### config.mk
export PLATFORM = asap7
export DESIGN_NAME = ctrl_stream_router
export DESIGN_NICKNAME = d
export VERILOG_FILES = /design/src/rtl/ctrl_stream_router.sv
export SDC_FILE = /design/constraint.sdc
export NUM_CORES = 1
export LEC_CHECK = 0
export BUFFER_PORTS_ARGS = -buffer_cell BUFx2_ASAP7_75t_R
export CORE_MARGIN = 3
export CORE_UTILIZATION = 40
export CORNER = BC
export CTS_CLUSTER_SIZE = 16
export DETAILED_ROUTE_END_ITERATION = 8
export SLEW_MARGIN = 0
export SYNTH_ARGS = -nofsm -noshare
export SYNTH_HDL_FRONTEND = slang
export SYNTH_SLANG_ARGS = --single-unit
export TNS_END_PERCENT = 10
### constraint.sdc
# times in ps, capacitances in fF
create_clock -name i_clk -period 1190 [get_ports i_clk]
set_input_delay 119 -clock i_clk [delete_from_list [all_inputs] [get_ports i_clk]]
set_output_delay 119 -clock i_clk [all_outputs]
set_load 5 [all_outputs]
### src/rtl/ctrl_stream_router.sv
// Control-word router: distributes one input stream to N_CHS channel FIFOs
// with unicast, broadcast and masked multicast, per-channel flush and a sticky error.
module ctrl_stream_router #(
    parameter int unsigned DATA_WIDTH = 24,
    parameter int unsigned N_CHS      = 4,
    parameter int unsigned FIFO_DEPTH = 8,
    localparam int unsigned SEL_W     = (N_CHS > 1) ? $clog2(N_CHS) : 1,
    localparam int unsigned LVL_W     = $clog2(FIFO_DEPTH) + 1
) (
    input  logic                        i_clk,
    input  logic                        i_reset,
    input  logic [1:0]                  i_mode,
    input  logic [SEL_W-1:0]            i_dev_sel,
    input  logic [N_CHS-1:0]            i_ch_mask,
    input  logic                        i_valid,
    output logic                        o_ready,
    input  logic [DATA_WIDTH-1:0]       i_data,
    output logic [N_CHS-1:0]            o_valid,
    input  logic [N_CHS-1:0]            i_ready,
    output logic [DATA_WIDTH*N_CHS-1:0] o_data,
    input  logic [N_CHS-1:0]            i_flush,
    output logic [LVL_W*N_CHS-1:0]      o_level,
    output logic                        o_route_err,
    input  logic                        i_err_clr
);

    localparam int unsigned PTR_W = $clog2(FIFO_DEPTH);

    logic [N_CHS-1:0] w_target;
    logic [N_CHS-1:0] w_full;
    logic [N_CHS-1:0] w_valid;
    logic             w_accept;
    logic             r_route_err;

    always_comb begin
        w_target = '0;
        case (i_mode)
            2'd1:    w_target = '1;
            2'd2:    w_target = i_ch_mask;
            default: begin
                for (int k = 0; k < N_CHS; k++) begin
                    w_target[k] = (32'(i_dev_sel) == 32'(k));
                end
            end
        endcase
    end

    // Full flags come from registered pointers only, so i_ready never reaches o_ready.
    assign o_ready  = ~i_reset & (&(~w_target | ~w_full));
    assign w_accept = i_valid & o_ready;
    assign o_valid  = w_valid;

    always_ff @(posedge i_clk or posedge i_reset) begin
        if (i_reset) begin
            r_route_err <= 1'b0;
        end else if (w_accept && (w_target == '0)) begin
            r_route_err <= 1'b1;
        end else if (i_err_clr) begin
            r_route_err <= 1'b0;
        end
    end

    assign o_route_err = r_route_err;

    for (genvar g = 0; g < N_CHS; g++) begin : g_ch
        logic [PTR_W:0]          r_wptr;
        logic [PTR_W:0]          r_rptr;
        logic [DATA_WIDTH-1:0]   r_mem [FIFO_DEPTH];
        logic [LVL_W-1:0]        w_level;
        logic                    w_push;
        logic                    w_pop;

        // Wrap bit makes the pointer difference the exact occupancy, 0..FIFO_DEPTH.
        assign w_level   = r_wptr - r_rptr;
        assign w_full[g] = (w_level == LVL_W'(FIFO_DEPTH));
        assign w_valid[g] = (w_level != '0);
        assign w_push    = w_accept & w_target[g] & ~i_flush[g];
        assign w_pop     = w_valid[g] & i_ready[g] & ~i_flush[g];

        always_ff @(posedge i_clk or posedge i_reset) begin
            if (i_reset) begin
                r_wptr <= '0;
                r_rptr <= '0;
            end else if (i_flush[g]) begin
                r_wptr <= '0;
                r_rptr <= '0;
            end else begin
                if (w_push) r_wptr <= r_wptr + 1'b1;
                if (w_pop)  r_rptr <= r_rptr + 1'b1;
            end
        end

        always_ff @(posedge i_clk) begin
            if (w_push) r_mem[r_wptr[PTR_W-1:0]] <= i_data;
        end

        assign o_data[DATA_WIDTH*(g+1)-1 -: DATA_WIDTH] = r_mem[r_rptr[PTR_W-1:0]];
        assign o_level[LVL_W*(g+1)-1 -: LVL_W]          = w_level;
    end

endmodule

After elaboration in Yosys (flattened, before gate mapping)
Memory sizes are Yosys's and may differ from the RTL's.
Cells that the tools add are included.
{ "word_totals": {"register_bits": 33, "latchBits": 0, "ramBits": 768, "mem_bits_ro": 0, "output_inout_bits": 118, "wordCells": 104, "mem_count": 4} }
{ "op_classes": {"n_addsub": 12, "multipliers": 0, "div": 0, "n_lt_le_gt_ge": 0, "n_eq_ne": 9, "shifts": 0, "muxes": 27, "bitwise_logic": 26, "n_reduce_logical": 17} }
{ "memory_table": {"columns": ["memory", "words", "width", "rd", "rd_ports_with_merged_regs", "wr", "line_no", "source"], "rows": [
  ["g_ch[0].r_mem", 8, 24, 1, 0, 1, "68", "logic [DATA_WIDTH-1:0] r_mem [FIFO_DEPTH];"],
  ["g_ch[1].r_mem", 8, 24, 1, 0, 1, "68", null],
  ["g_ch[2].r_mem", 8, 24, 1, 0, 1, "68", null],
  ["g_ch[3].r_mem", 8, 24, 1, 0, 1, "68", null]
]} }
{ "op_table": {"columns": ["op", "count"], "rows": [
  ["2-to-1 mux 4 bit", 16],
  ["adder 4 x 1 -> 4 bit (second input constant)", 8],
  ["AND 1 bit", 18],
  ["nonzero test 2 bit", 9],
  ["== test 4 bit (second input constant)", 4],
  ["nonzero test 4 bit", 4],
  ["subtractor 4 bit", 4],
  ["2-to-1 mux 1 bit", 10],
  ["inverter 4 bit", 2],
  ["one-hot mux 4 bit (2 select lines)", 1],
  ["== test 2 bit (second input constant)", 3],
  ["inverter 1 bit", 5],
  ["== test 2 x 1 -> 1 bit (second input constant)", 2],
  ["logical NOT 4 bit", 1],
  ["OR 4 bit", 1],
  ["AND reduction 4 bit", 1],
  ["logical NOT 2 bit", 1],
  ["logical AND 1 bit", 1]
]} }

Longest topological paths before layout
{ "depth": {"ltp_word": 11, "depth_mapped": 16, "mapped_depth_nobuf": 13} }

Least setup slack after synthesis
No wires, ideal clock.
{ "synth_timing": {"kind": "register to output", "start": "register g_ch[3].r_rptr[1]", "end": "output port o_ready", "t_arrival_ps": 415.2, "required_time_ps": 1071.0, "slack_ps": 655.8, "path_stages_with_launch": 14, "path_buffers": 5, "cell_sequence": "DFFASRHQNx1 -> BUFx2 -> INVx1 -> BUFx2 -> BUFx2 -> FAx1 -> INVx1 -> FAx1 -> OR3x1 -> OR4x1 -> AND4x2 -> BUFx3 -> BUFx2 -> OA31x2"} }
{ "synth_via": {"elab_chain_len": 6} }
{ "synth_lines": {"columns": ["item", "line_no", "source"], "rows": [
  ["start: declaration", "67", "logic [PTR_W:0] r_rptr;"],
  ["start signal: assignment", "89", "if (w_pop) r_rptr <= r_rptr + 1'b1;"],
  ["subtractor 4 bit", "74", "assign w_level = r_wptr - r_rptr;"],
  ["via o_level[14]", "22", "output logic [LVL_W*N_CHS-1:0] o_level,"],
  ["== test 4 bit", "75", "assign w_full[g] = (w_level == LVL_W'(FIFO_DEPTH));"],
  ["inverter 4 bit", "49", "assign o_ready = ~i_reset & (&(~w_target | ~w_full));"],
  ["OR 4 bit", "49", null],
  ["AND reduction 4 bit", "49", null],
  ["AND 1 bit", "49", null],
  ["end: declaration", "16", "output logic o_ready,"]
]} }
The timed path passes the listed nets, and every way through them passes these cells.

Worst setup path in the final report
{ "layout_timing": {"start": "register g_ch[2].r_rptr[1]", "end": "output port o_ready"} }
{ "layout_via": {"elab_chain_len": 6} }
{ "layout_lines": {"columns": ["item", "line_no"], "rows": [
  ["start: declaration", "67"],
  ["start signal: assignment", "89"],
  ["subtractor 4 bit", "74"],
  ["== test 4 bit", "75"],
  ["inverter 4 bit", "49"],
  ["OR 4 bit", "49"],
  ["AND reduction 4 bit", "49"],
  ["AND 1 bit", "49"]
]} }
Every way passes these cells.

==> results.md <==
- Status: finished, violations left
- Failing checks: max-slew violations
- Fin nets: 4,352
- Max incr delay on CP: 110 ps
- Slew Viols, Final: 57
- Root buf cell: BUFx8
- Worst-Margin Slew: 350 ps
- Worst reg2reg path depth: 12
- Worst-Skew Late Latency: 85 ps
- Clock share of power: 0.207
- CTS buffer count: 56
- Final Hold Slack: 44.9 ps
- CTS clk-pin slew, worst paths: 14 ps
- Leak pwr: 366 nW
- Req. time, crit path: 1071 ps
- Max transition margin: -0.0924
- Final ANT Viol Nets: 0
- Reg-to-reg critical path endpoint: g_ch[0].r_mem[4][20]
- Max Freq: 1390 MHz
- Total die area: 1860 sq um
- Pre-antenna DRT Iters: 4
- CP bufs+invs: 3
- Placer Congestion: 0.567
- Sequential cell area: 236 sq um
- Distinct cell type count after synthesis: 45
- Vias in the first global route: 30,653
- Rows: 136
- Power, Total: 3.95 mW
- Register area share after synthesis: 0.428
- Post-synth top cells: 896 x AO21x1, 768 x DFFHQNx1, 712 x NOR2x1
- Crit path max-delay cell type: INVx2
- Arrival time worst endpoint: 603 ps
- Flop pwr share: 0.346
- Hpwl dp: 7650 um
- Total Wirelength: 12,900 um
- Final setup TNS: 0 ps
- Cell Chain, Critical Path: INVx2 > FAx1 > INVx1 > FAx1 > OR3x1 > OR4x1 > AND4x2 > OA31x2 > BUFx2
- Comb pwr share: 0.447
- Post-CTS sizing: 0
- Max VDD drop: 3.68 mV
- Worst-path fanout max: 50
- Port Buf Inserts: 161
- Layout area overhead: 2.42%
- Worst reg2reg startpoint: g_ch[2].r_rptr[1]
- Register-to-register path setup slack: 530 ps
- Maximum root-to-sink buffer count: 3
- Yosys warns: 1
- HP Class: reg -> reg
- Async set-reset flop share out of synthesis: 0.0412
- HP Start: g_ch[1].r_mem[5][14]
- Count leader, synth: AO21x1
- Chip Width: 43.1 um
- Initial Utilization: 0.405
- CP delay by family, top: buffers and inverters
- First-pass GRT wire length: 18,600 um
- Final period util: 0.607
- Worst Clk Skew: 12.1 ps
- Share of layout cells above drive strength 1: 0.193
- Final min period: 722 ps
- Multi-input combinational cell area: 266 sq um
- WHS Endpoint: g_ch[1].r_mem[5][14]
- Share of the synthesized area in the top cell type: 0.406
- Primary FF master, synth: DFFHQNx1
- Vias per std cell: 7.76
- Top cells by area, synth: DFFHQNx1 41%, AO21x1 14%, NOR2x1 11%, OA211x2 6.2%, NAND2x1 4.8%
- Num ports: 162
- Cell type with the highest aggregate area in the netlist: DFFHQNx1
- Power per Cell Area: 6980 nW/um^2
- DR DRC count: 0
- Max-Cap Viols: 0
- Sw Ratio: 0.353
- Die height: 43.1 um
- CTS HTree Levels: 2
- Final Hold Vio Count: 0
- Mean Syn Cell Area: 0.125 sq um
- WL/cell: 2.77 um
- Core Footprint: 1360 sq um
- TritonCTS clock tree: built
- Grt total ovfl: 0
- Synthesis-stage register bit count: 801
- Switching pwr: 1.39 mW
- CP endpoint kind: primary output
- Internal power: 2.56 mW
- Setup Viol. Count Final: 0
- ANT cells: 0
- Vias: 36,129
- Startpoint Class: flip-flop
- Hold Path Depth: 2
- Synthesized instance count: 4,423
- CTS sink count: 801
- Top cell by count, worst path: FAx1
- RSZ-0062 raised after global routing: false
- All-Layer GR Usage: 0.0793
- Cell area after technology mapping: 552 sq um
- Filler cells: 6,771
- Cts hold-fix bufs: 0
- Drt first-iter violations: 876
- CP Class: reg -> out
- Postcts setup bufs: 0
- Largest net degree at the start of global routing: 125
[through the flow]
| stage | std cells | setup WS, ps | instance area (sq um) | utilization |
|---|---|---|---|---|
| floorplan | 4455 | 656 | 553 | - |
| global placement | 4584 | 551 | 546 | 0.401 |
| detailed placement | 4584 | 550 | 546 | 0.401 |
| CTS | 4658 | 468 | 565 | 0.415 |
| global route | 4658 | 438 | 565 | 0.415 |
| finish | 4658 | 468 | 565 | 0.415 |
[worst reg2reg max path, stage delays in order, from the launching register on]
cell and delay (ps):
DFFASRHQNx1 104, INVx2 118, FAx1 54, INVx1 16
FAx1 21, XNOR2x2 31, XNOR2x2 22, OR4x1 12
AND4x2 72, AND4x1 108, BUFx3 60, NOR2x1 20
AO21x1 17
[sequential cells by signal, indices dropped and copies added (netlist names)]
| name | count |
|---|---|
| g_ch.r_mem | 768 |
| g_ch.r_rptr | 16 |
| o_route_err | 1 |
| g_ch.r_wptr | 16 |
[cell type report]
| type | instances | area share |
|---|---|---|
| Timing Repair Buffer | 199 | 0.0272 |
| Tie cell | 33 | 0.00255 |
| Clock buffer | 71 | 0.0329 |
| Clock inverter | 3 | 0.00124 |
| Multi-Input combinational cell | 2828 | 0.471 |
| Inverter | 382 | 0.0297 |
| Tap cell | 341 | 0.0176 |
| Sequential cell | 801 | 0.418 |
[metal layers]
layer	wire length, um	global-route usage	part of all wire
M7	0	0	0
M3	5950	0.155	0.46
M6	9	0	0.00070
M4	1100	0.0190	0.085
M5	251	0.0118	0.019
M2	5580	0.199	0.43
[logic make-up after synthesis]
kind of cell / count (synthesis) / synth area share
buffers and inverters: 793 / 0.0896
flip-flops: 801 / 0.428
AND/OR/NAND/NOR: 1389 / 0.222
XOR/XNOR: 28 / 0.00821
adder cells (fa/ha/maj): 7 / 0.00259
AO/OA/AOI/OAI: 1404 / 0.249
other: 1 / 0.0000792
[cells in the final DEF (no fill, tap or decap), types with 21 or more instances in the layout]
cell and instances:
OA211x2 292, NOR2x1 712, OAI21x1 78, AND3x1 123, TIEHIx1 33, NAND2x1 303, AND2x2 26, BUFx16f 52
AND4x1 21, OA21x2 102, OR3x1 106, OR2x2 79, BUFx2 175, DFFASRHQNx1 33, INVx1 376, BUFx3 33
DFFHQNx1 768, AO21x1 896
[worst max-delay path by stage]
stage                                 start              endpoint  slack [ps]  depth (start not counted)
after floorplan           g_ch[3].r_rptr[1]               o_ready         656                         13
after global placement    g_ch[2].r_rptr[1]  g_ch[0].r_mem[4][16]         551                         12
after detailed placement  g_ch[2].r_rptr[1]  g_ch[0].r_mem[4][20]         550                         12
after CTS                 g_ch[2].r_rptr[1]               o_ready         468                          9
after global routing      g_ch[2].r_rptr[1]               o_ready         438                          9
final                     g_ch[2].r_rptr[1]               o_ready         468                          9
[power groups by stage]
stage	combinational (mW)	clock, mW	sequential [mW]
3_5_place_dp	1.75	0	1.40
6_report	1.76	0.817	1.37
3_3_place_gp	1.75	0	1.40
5_1_grt	1.83	0.856	1.37
4_1_cts	1.76	0.827	1.37
2_1_floorplan	1.44	0	1.38
(Power assumes the default switching activity.)
